==> config.mk <==
export PLATFORM = asap7
export DESIGN_NAME = jk_universal_reg_flat
export DESIGN_NICKNAME = d
export VERILOG_FILES = /design/src/rtl/jk_universal_reg_if.sv /design/src/rtl/jk_universal_reg.sv /design/src/flat_wrapper.sv
export SDC_FILE = /design/constraint.sdc
export NUM_CORES = 1
export LEC_CHECK = 0
export BUFFER_PORTS_ARGS = -buffer_cell BUFx2_ASAP7_75t_R
export CORE_MARGIN = 1
export CORE_UTILIZATION = 34
export CORNER = WC
export DETAILED_ROUTE_END_ITERATION = 6
export SLEW_MARGIN = 20
export SYNTH_ARGS = -nofsm -noshare
export SYNTH_HDL_FRONTEND = slang
export SYNTH_SLANG_ARGS = --single-unit
==> constraint.sdc <==
# times in ps, capacitances in fF
create_clock -name clk -period 890 [get_ports clk]
set_input_delay 222.5 -clock clk [delete_from_list [all_inputs] [get_ports clk]]
set_output_delay 222.5 -clock clk [all_outputs]
set_load 0.5 [all_outputs]
==> src/rtl/jk_universal_reg_if.sv <==
// Bus bundle for jk_universal_reg: control/data inputs and register outputs.
interface jk_universal_reg_if #(
    parameter int unsigned WIDTH = 4
);
    logic             en;
    logic [2:0]       mode;
    logic [WIDTH-1:0] J;
    logic [WIDTH-1:0] K;
    logic             ser_in;
    logic [WIDTH-1:0] Q;
    logic             tc;
    logic             wrap;

    modport master (
        output en, mode, J, K, ser_in,
        input  Q, tc, wrap
    );

    modport slave (
        input  en, mode, J, K, ser_in,
        output Q, tc, wrap
    );
endinterface

==> src/rtl/jk_universal_reg.sv <==
// Universal register: per-bit JK, parallel load, modulo up/down count, shift and rotate.
module jk_universal_reg #(
    parameter int unsigned     WIDTH     = 4,
    parameter logic [WIDTH-1:0] MAX_COUNT = {WIDTH{1'b1}}
) (
    input  logic              clk,
    input  logic              reset,
    jk_universal_reg_if.slave bus
);

    typedef enum logic [2:0] {
        MODE_HOLD  = 3'b000,
        MODE_JK    = 3'b001,
        MODE_LOAD  = 3'b010,
        MODE_UP    = 3'b011,
        MODE_DOWN  = 3'b100,
        MODE_SHL   = 3'b101,
        MODE_SHR   = 3'b110,
        MODE_ROL   = 3'b111
    } mode_e;

    mode_e            mode_s;
    logic [WIDTH-1:0] q_q;
    logic [WIDTH-1:0] q_d;
    logic             wrap_q;
    logic             wrap_d;

    assign mode_s = mode_e'(bus.mode);

    // Next-state and wrap-pulse decode; en=0 holds Q and clears wrap.
    always_comb begin
        q_d    = q_q;
        wrap_d = 1'b0;
        if (bus.en) begin
            unique case (mode_s)
                MODE_HOLD: q_d = q_q;
                MODE_JK:   q_d = (bus.J & ~q_q) | (~bus.K & q_q);
                MODE_LOAD: q_d = bus.J;
                MODE_UP: begin
                    // Out-of-range values also wrap to zero.
                    if (q_q >= MAX_COUNT) begin
                        q_d    = '0;
                        wrap_d = 1'b1;
                    end else begin
                        q_d = q_q + WIDTH'(1);
                    end
                end
                MODE_DOWN: begin
                    if (q_q == '0) begin
                        q_d    = MAX_COUNT;
                        wrap_d = 1'b1;
                    end else if (q_q > MAX_COUNT) begin
                        q_d = MAX_COUNT;
                    end else begin
                        q_d = q_q - WIDTH'(1);
                    end
                end
                MODE_SHL:  q_d = {q_q[WIDTH-2:0], bus.ser_in};
                MODE_SHR:  q_d = {bus.ser_in, q_q[WIDTH-1:1]};
                MODE_ROL:  q_d = {q_q[WIDTH-2:0], q_q[WIDTH-1]};
                default:   q_d = q_q;
            endcase
        end
    end

    always_ff @(posedge clk) begin
        if (reset) begin
            q_q    <= '0;
            wrap_q <= 1'b0;
        end else begin
            q_q    <= q_d;
            wrap_q <= wrap_d;
        end
    end

    // Terminal count looks at the current mode and Q only, regardless of en.
    assign bus.tc   = ((mode_s == MODE_UP)   && (q_q == MAX_COUNT)) ||
                      ((mode_s == MODE_DOWN) && (q_q == '0));
    assign bus.Q    = q_q;
    assign bus.wrap = wrap_q;

endmodule

==> src/flat_wrapper.sv <==
// flat-port wrapper written by rule: the top's interface ports become plain ports
module jk_universal_reg_flat 
#(
    parameter int unsigned     WIDTH     = 4,
    parameter logic [WIDTH-1:0] MAX_COUNT = {WIDTH{1'b1}}
)
  (clk, reset, bus_en, bus_mode, bus_J, bus_K, bus_ser_in, bus_Q, bus_tc, bus_wrap);
  jk_universal_reg_if #(.WIDTH(WIDTH)) bus_i ();
  input  logic clk;
  input  logic reset;
  input wire logic [$bits(bus_i.en)-1:0] bus_en;
  input wire logic [$bits(bus_i.mode)-1:0] bus_mode;
  input wire logic [$bits(bus_i.J)-1:0] bus_J;
  input wire logic [$bits(bus_i.K)-1:0] bus_K;
  input wire logic [$bits(bus_i.ser_in)-1:0] bus_ser_in;
  output wire logic [$bits(bus_i.Q)-1:0] bus_Q;
  output wire logic [$bits(bus_i.tc)-1:0] bus_tc;
  output wire logic [$bits(bus_i.wrap)-1:0] bus_wrap;
  assign bus_i.en = bus_en;
  assign bus_i.mode = bus_mode;
  assign bus_i.J = bus_J;
  assign bus_i.K = bus_K;
  assign bus_i.ser_in = bus_ser_in;
  assign bus_Q = bus_i.Q;
  assign bus_tc = bus_i.tc;
  assign bus_wrap = bus_i.wrap;
  jk_universal_reg #(.WIDTH(WIDTH), .MAX_COUNT(MAX_COUNT)) u_core (.clk(clk), .reset(reset), .bus(bus_i));
endmodule
## After elaboration in Yosys (flattened, before gate mapping)

Index checks and enable logic that the tools add are counted.

- $add $sub $neg: 2
- Magnitude comparators: 1
- Equal/unequal tests: 8
- Mux-type cells: 6
- Bitwise logic cells: 7
- Reductions and logical operators: 7

Operator list:

| kind | number |
|---|---|
| 4-bit one-hot mux with 7 select lines | 1 |
| 3-bit equality test, second input constant | 4 |
| 4-bit AND | 2 |
| 4-bit 2-to-1 mux | 2 |
| 4-bit NOT | 2 |
| 3-bit by 2-bit equality test with 1-bit output, second input constant | 2 |
| 4-bit by 1-bit adder with 4-bit output, second input constant | 1 |
| 4-bit equality test, second input constant | 1 |
| 4-bit >= comparator, second input constant | 1 |
| 4-bit zero test | 1 |
| 4-bit bitwise OR | 1 |
| 4-bit by 1-bit subtractor with 4-bit output, second input constant | 1 |
| 3-bit by 1-bit equality test with 1-bit output, second input constant | 1 |
| 3-bit zero test | 1 |
| 1-bit logical AND | 2 |
| 1-bit 2-to-1 mux | 2 |
| 1-bit NOT | 2 |
| 1-bit one-hot mux with 2 select lines | 1 |
| 2-bit AND reduction | 1 |
| 2-bit OR reduction | 1 |
| 1-bit logical OR | 1 |

- Flip-flop bits (word level): 5
- Input bits: 15
- Output and inout port bits: 6
- Logic and storage cells: 33

## Depth between registers and ports, before layout

Gate-level depths: netlist (run 1).

- Word-level depth: 4
- Gate-level depth with buffers: 7
- Mapped depth without buffers: 5

## Least setup slack after synthesis (run 1)

OpenSTA, ideal clock, no wires.

- Path type: in2out
- Start point: in bus_mode[2]
- End point: out bus_tc
- Data arrival time: 387.1 ps
- Required time: 667.5 ps
- Path slack: 280.4 ps
- Stages on the path: 5
- Buffers on the path: 1
- Path through: BUFx6f -> INVx5 -> AND3x1 -> AND4x1 -> AO21x2

- Word-level cells in the longest chain between the ends: 3
- Elaborated cells on any way between the ends: 5
- Those cells by class: 2 x eq/ne; 3 x reduce/logical

Ends and longest elaborated chain:

| item | RTL line | RTL |
|---|---|---|
| from (decl) | flat_wrapper.sv:12 | `input wire logic [$bits(bus_i.mode)-1:0] bus_mode;` |
| 3-bit by 2-bit equality test with 1-bit output / 3-bit equality test (equally long branches) | jk_universal_reg.sv:77, jk_universal_reg.sv:78 |  |
| 1-bit logical AND (on tied branches) | jk_universal_reg.sv:77, jk_universal_reg.sv:78 |  |
| 1-bit logical OR (*) | jk_universal_reg.sv:77 | `assign bus.tc = ((mode_s == MODE_UP) && (q_q == MAX_COUNT)) \|\|` |
| to (decl) | flat_wrapper.sv:17 | `output wire logic [$bits(bus_i.tc)-1:0] bus_tc;` |

Mark *: on every way between the ends. The rest lies on a longest branch, timed or not.

## Final worst setup path (run 1)

Same ends and word-level chain as after synthesis.

==> results by group, run 1 <==
Placed design
  – HPWL after DPL: 173 um
  – PortBufs: 20
  – GP Congestion: 0.478
  – Post-Place Cells: 139

Timing
  – Slew HR: 30.4%
  – Final min period: 672 ps
  – Setup violations, final: 0
  – Worst-Margin Slew: 223 ps
  – RSZ-0062 raised after global routing: false
  – Final hold slack: 162 ps
  – Maximum clock rate: 1490 MHz
  – Fin Setup TNS: 0 ps
  – Slew Limit Fails: 0
  – Endpoints failing hold: 0
  – Final period utilization: 75.5%
  – Max Clock Skew: 2.50 ps

Clock tree
  – CTS Buffer Depth: 2
  – Count of hold buffers inserted by post-cts repair: 0
  – CTS root buffer: BUFx2
  – CTS tree: built
  – TritonCTS buffer count: 3
  – Clock transition at the registers of the reported paths: 18 ps
  – Post-cts sizing count: 0
  – H-tree Lvls: 1
  – Post-CTS Setup Bufs: 0
  – Skew-Pair Late Insertion Delay: 52 ps
  – Sink Count: 5

Synthesis
  – Synth Cell Area: 9.94 sq um
  – Ys async rst share: 0%
  – Syn avg cell area: 0.113 sq um
  – Prevailing post-synth register cell: DFFHQNx1
  – Seq/Total Area, Yosys: 14.7%
  – Post-synth cell types: 33
  – Flops & latches, synth: 5
  – Ys Warns: 1
  – Syn nets: 103
  – Post-synthesis cell count: 88

Detailed routing
  – DR pass1 iterations: 2
  – Via count: 839
  – Detailed Route WL: 211 um
  – Initial detailed-routing violation count: 4
  – Antenna Violating Nets Remaining: 0
  – Vias per cell: 5.87
  – Wire per inst: 1.48 um
  – Drc violations: 0

Worst setup path
  – Reg-to-Reg Start: u_core.bus.Q[0]
  – Worst r2r dst: u_core.bus.Q[2]
  – CP Launch Type: primary input
  – Reg-to-reg setup timing slack: 467 ps
  – Max FO, Critical Path: 10
  – Arrival time of the worst setup path: 449 ps
  – Worst Path Required: 668 ps
  – WS Path Type: primary input to primary output
  – Reg2Reg Depth: 5
  – Crit. End Element: primary output

Power
  – Worst ir drop on vdd: 1.09 mV
  – Pwr/cell area: 1760 mW/mm^2
  – Pwr Total: 20.8 uW
  – Lkg Pwr: 145 nW

Finish
  – Post-route insts no fill: 143
  – Syn-to-layout area delta: 18.9%
  – Final nets: 121
  – # fillers: 159
  – Antenna Cells: 0
  – Share of cells above drive strength 1: 56.2%

GRT
  – Vias in the first global route: 830
  – First-pass GRT wire length: 348 um
  – Total grt overflow: 0
  – Largest net degree at the start of global routing: 13
  – All-layer global routing usage: 5.15%

Min path
  – Hold Startpoint: u_core.bus.Q[2]
  – Worst hold stages: 2
  – Hold path endpoint: u_core.bus.Q[2]
  – Worst Hold Class: register to register

Die
  – IO Count: 21
  – Die extent in y: 7.41 um
  – Core Footprint: 27.4 sq um
  – Die area: 54.9 sq um
  – Chip Width: 7.41 um
  – Site Rows: 19
  – Initial Util: 36.3%

Run
  – MaxCap Viol Count: 0

Outcome
  – Run status: completed
==> synth_stat cells (2+ instances only) <==
cell type,number,area share [%]
AND2x2,7,6.2
AND3x1,5,4.4
OR3x1,2,1.8
INVx2,2,1.2
OR4x1,2,2.1
NOR2x1,5,4.4
NAND2x1,5,4.4
OA21x2,4,4.1
OA211x2,9,11
AO21x1,8,7.0
INVx1,4,1.8
BUFx6f,3,4.4
AND4x1,5,5.1
DFFHQNx1,5,15
OR2x2,2,1.8
AND4x2,2,2.3
AO32x1,2,2.3
==> report_power, final <==
part           leakage (nW)  switching (mW)  total, mW  internal, mW
logic                   128         0.00355    0.00840       0.00473
registers              13.7         0.00109    0.00686       0.00576
clock network          3.77         0.00204    0.00554       0.00350
total                   145         0.00668     0.0208        0.0140
==> logic make-up (layout without fill, tap and decap cells) <==
group	count (synthesis)	count (layout)	synth area share, %
AND/OR/NAND/NOR	38	38	36.1
flip-flops	5	5	14.7
XOR/XNOR	2	2	3.37
AO/OA/AOI/OAI	27	27	29.8
buffers and inverters	16	33	16.1
==> through the flow <==
step / cell area (sq um) / setup WS, ps / utilization (%)
2_1_floorplan: 9.94 / 280 / -
3_3_place_gp: 11.5 / 224 / 42.1
3_5_place_dp: 11.5 / 219 / 42.1
4_1_cts: 11.8 / 219 / 43.1
5_1_grt: 11.8 / 211 / 43.1
6_report: 11.8 / 218 / 43.1
==> layer usage <==
metal	wire, um	vias to the layer above	GRT usage [%]	part of all wire, %
M5	7	0	2.04	3.3
M6	0	0	0	0
M3	100	34	10.2	47
M2	86	445	10.8	41
M1	-	348	-	-
M7	0	-	0	0
M4	16	12	2.23	7.6
==> worst max-delay path, stage by stage <==
cell,delay [ps]
BUFx2,44
INVx5,22
AND3x1,54
AND4x1,51
AO21x2,28
BUFx2,26
==> registers in the layout (all words and copies together) (netlist names) <==
signal	flops
u_core.bus.Q	4
u_core.bus.wrap	1
==> final cells by class <==
type / count / area, sq um / share of cell area [%]
timing repair buffer: 20 / 1.46 / 12.3
inverter: 9 / 0.627 / 5.30
tap: 38 / 1.11 / 9.37
sequential: 5 / 1.46 / 12.3
clock buffer: 4 / 0.292 / 2.47
multi-input combinational: 67 / 6.88 / 58.2
==> how the worst max path moves through the flow <==
stage,startpoint,to,slack (ps),depth (start not counted)
2_1_floorplan,bus_mode[2],bus_tc,280,5
3_3_place_gp,bus_mode[2],bus_tc,224,6
3_5_place_dp,bus_mode[2],bus_tc,219,6
4_1_cts,bus_mode[2],bus_tc,219,6
5_1_grt,bus_mode[2],bus_tc,211,6
6_report,bus_mode[2],bus_tc,218,6
==> placed cells by master (no fill, tap or decap) <==
cell and instances:
NOR2x1 5, OA21x2 4, AO21x1 8, INVx2 2
AND4x1 5, AND2x2 7, INVx5 1, XNOR2x1 1
AND3x1 5, OA31x2 1, NAND2x1 5, OR3x1 2
OR3x2 1, OR4x1 2, AND4x2 2, AOI21x1 1
OA211x2 9, AO32x1 2, NAND2x2 1, AO21x2 1
BUFx2 24, INVx4 1, INVx1 4, DFFHQNx1 5
INVx8 1, OR2x2 2, XNOR2x2 1, AO22x1 1
OR2x4 1
No activity file was read; power rests on OpenSTA's default activity.
==> run 2, diff against run 1 <==
- clock period: 890 -> 690 ps (I/O delays scaled with it)
==> run 2 against run 1 <==
Clock skew increased by 0.074 ps. Clock power grew 31%. Non-clock buffer count grew 1. Combinational power grew 35%.
==> results by group, run 2 (synthesis gave the netlist of run 1 again) <==
Timing
  – Max Clock Skew: 2.57 ps (was 2.50 ps)
  – Final period utilization: 82.9%
  – Worst-Margin Slew: 119 ps (was 223 ps)
  – Slew HR: 62.7% (was 30.4%)
  – Maximum clock rate: 1750 MHz
  – RSZ-0062 raised after global routing: false (unchanged)
  – Slew Limit Fails: 0 (unchanged)
  – Endpoints failing hold: 0 (unchanged)
  – Fin Setup TNS: 0 ps (unchanged)
  – Final min period: 572 ps
  – Setup violations, final: 0 (unchanged)

Clock tree
  – H-tree Lvls: 1 (unchanged)
  – Count of hold buffers inserted by post-cts repair: 0 (unchanged)
  – Clock transition at the registers of the reported paths: 18 ps (about the same)
  – Sink Count: 5 (unchanged)
  – CTS tree: built (unchanged)
  – CTS Buffer Depth: 2 (unchanged)
  – Post-cts sizing count: 0 (unchanged)
  – Skew-Pair Late Insertion Delay: 52 ps (about the same)
  – CTS root buffer: BUFx2 (unchanged)
  – TritonCTS buffer count: 3 (unchanged)
  – Post-CTS Setup Bufs: 0 (unchanged)

Worst setup path
  – Max FO, Critical Path: 10 (unchanged)
  – WS Path Type: primary input to primary output (unchanged)
  – Worst Path Required: 518 ps (was 668 ps)
  – Critical path buffers and inverters: 3 (unchanged)
  – Crit. End Element: primary output (unchanged)
  – CP Launch Type: primary input (unchanged)
  – Top cell family by delay on the critical path: simple AND/OR/NAND/NOR gates (unchanged)
  – Worst stage delay on the critical path: 55 ps (was 54 ps)
  – CP cell instances: BUFx2 -> INVx5 -> AND3x1 -> AND4x1 -> AO21x2 -> BUFx2 (unchanged)
  – CP most frequent cell: BUFx2 (unchanged)
  – CP max-delay cell: AND3x1 (unchanged)
  – Arrival time of the worst setup path: 400 ps (was 449 ps)

Die
  – Initial Util: 36.3% (unchanged)
  – Chip Width: 7.41 um (unchanged)
  – Die area: 54.9 sq um (unchanged)
  – Core Footprint: 27.4 sq um (unchanged)
  – Die extent in y: 7.41 um (unchanged)
  – Site Rows: 19 (unchanged)
  – IO Count: 21 (unchanged)

Detailed routing
  – Drc violations: 0 (unchanged)
  – M2 WL: 79 um (was 86 um)
  – Vias per cell: 5.92 (was 5.87)
  – Antenna Violating Nets Remaining: 0 (unchanged)
  – M3 Routed Length: 99 um (was 100 um)
  – Initial detailed-routing violation count: 10 (was 4)
  – DR pass1 iterations: 2 (unchanged)
  – Detailed Route WL: 209 um (was 211 um)
  – Via count: 853 (was 839)
  – Wire per inst: 1.45 um (was 1.48 um)
  – M4 routed WL: 22 um (was 16 um)

Run
  – MaxCap Viol Count: 0 (unchanged)

Finish
  – Share of cells above drive strength 1: 56.6% (was 56.2%)
  – Final nets: 122 (was 121)
  – # fillers: 165 (was 159)
  – Antenna Cells: 0 (unchanged)
  – Max reg flops: 4 (unchanged)
  – Syn-to-layout area delta: 19.6% (was 18.9%)
  – Post-Layout Inst Area: 11.9 sq um (was 11.8 sq um)
  – Commonest non-fill, non-tap cell in the layout: BUFx2 (unchanged)
  – Register area: 1.46 sq um (unchanged)
  – Area of the multi-input gates: 6.88 sq um (unchanged)
  – Commonest cells after routing, fill and taps aside: 25 x BUFx2, 9 x OA211x2, 8 x AO21x1 (was 24 x BUFx2, 9 x OA211x2, 8 x AO21x1)

Min path
  – Worst Hold Class: register to register (unchanged)

GRT
  – First-pass GRT wire length: 340 um (was 348 um)
  – All-layer global routing usage: 5.05% (was 5.15%)
  – Total grt overflow: 0 (unchanged)
  – Vias in the first global route: 835 (was 830)
  – Largest net degree at the start of global routing: 13 (unchanged)

Power
  – Worst ir drop on vdd: 0.978 mV (was 1.09 mV)
  – Lkg Pwr: 146 nW (was 145 nW)
  – Pwr/cell area: 2250 mW/mm^2 (was 1760 mW/mm^2)

Outcome
  – Run status: completed (unchanged)

Placed design
  – GP Congestion: 0.476 (was 0.478)
  – Area of placed instances: 11.6 sq um (was 11.5 sq um)
  – PortBufs: 20 (unchanged)
  – HPWL after DPL: 175 um (was 173 um)
## run 2: changes by cell type in the layout (fill, tap and decap cells not counted)
cell,before,now
BUFx2,24,25
## run 2: cell type report
class                           instances  area share, %
Timing Repair Buffer                   21           12.9
Inverter                                9           5.27
Tap cell                               38           9.31
Multi-Input combinational cell         67           57.8
Sequential cell                         5           12.3
Clock buffer                            4           2.45
## run 2: worst paths after layout
check | startpoint | endpoint | slack (ps) | depth (start not counted)
setup / recovery | bus_mode[2] | bus_tc | 118 | 6
hold / removal | u_core.bus.Q[2] | u_core.bus.Q[2] | 159 | 2
setup reg to reg | u_core.bus.Q[0] | u_core.bus.Q[2] | 285 | 6
hold reg to reg | u_core.bus.Q[2] | u_core.bus.Q[2] | 159 | 2
## run 2: worst register-to-register path, stage by stage, from the launching register on
cell      delay, ps
DFFHQNx1         90
BUFx2            69
OR2x4            65
AND4x2           31
OA21x2           35
OR4x1            60
OA211x2          49
## run 2: report_power, final
group	internal, mW	switching, mW	total (mW)
logic	0.00605	0.00511	0.0113
clock network	0.00451	0.00272	0.00724
registers	0.00742	0.000811	0.00824
total	0.0180	0.00864	0.0268
## run 2: layer usage
metal | share of wire (%) | track usage, % | vias to the layer above
M2 | 38 | 10.4 | 457
M3 | 47 | 9.85 | 36
M1 | - | - | 350
M5 | 3.8 | 2.28 | 0
M7 | 0 | 0 | -
M6 | 0 | 0 | 0
M4 | 11 | 2.23 | 10
## run 2: metrics by stage
| stage | util [%] | setup WS (ps) | total power [mW] | instances | hold slack, ps |
|---|---|---|---|---|---|
| floorplan | - | 180 | 0.0184 | 88 | 148 |
| global placement | 42.3 | 122 | 0.0198 | 140 | 157 |
| detailed placement | 42.3 | 117 | 0.0197 | 140 | 157 |
| CTS | 43.4 | 117 | 0.0270 | 144 | 159 |
| global route | 43.4 | 110 | 0.0278 | 144 | 160 |
| finish | 43.4 | 118 | 0.0268 | 144 | 159 |
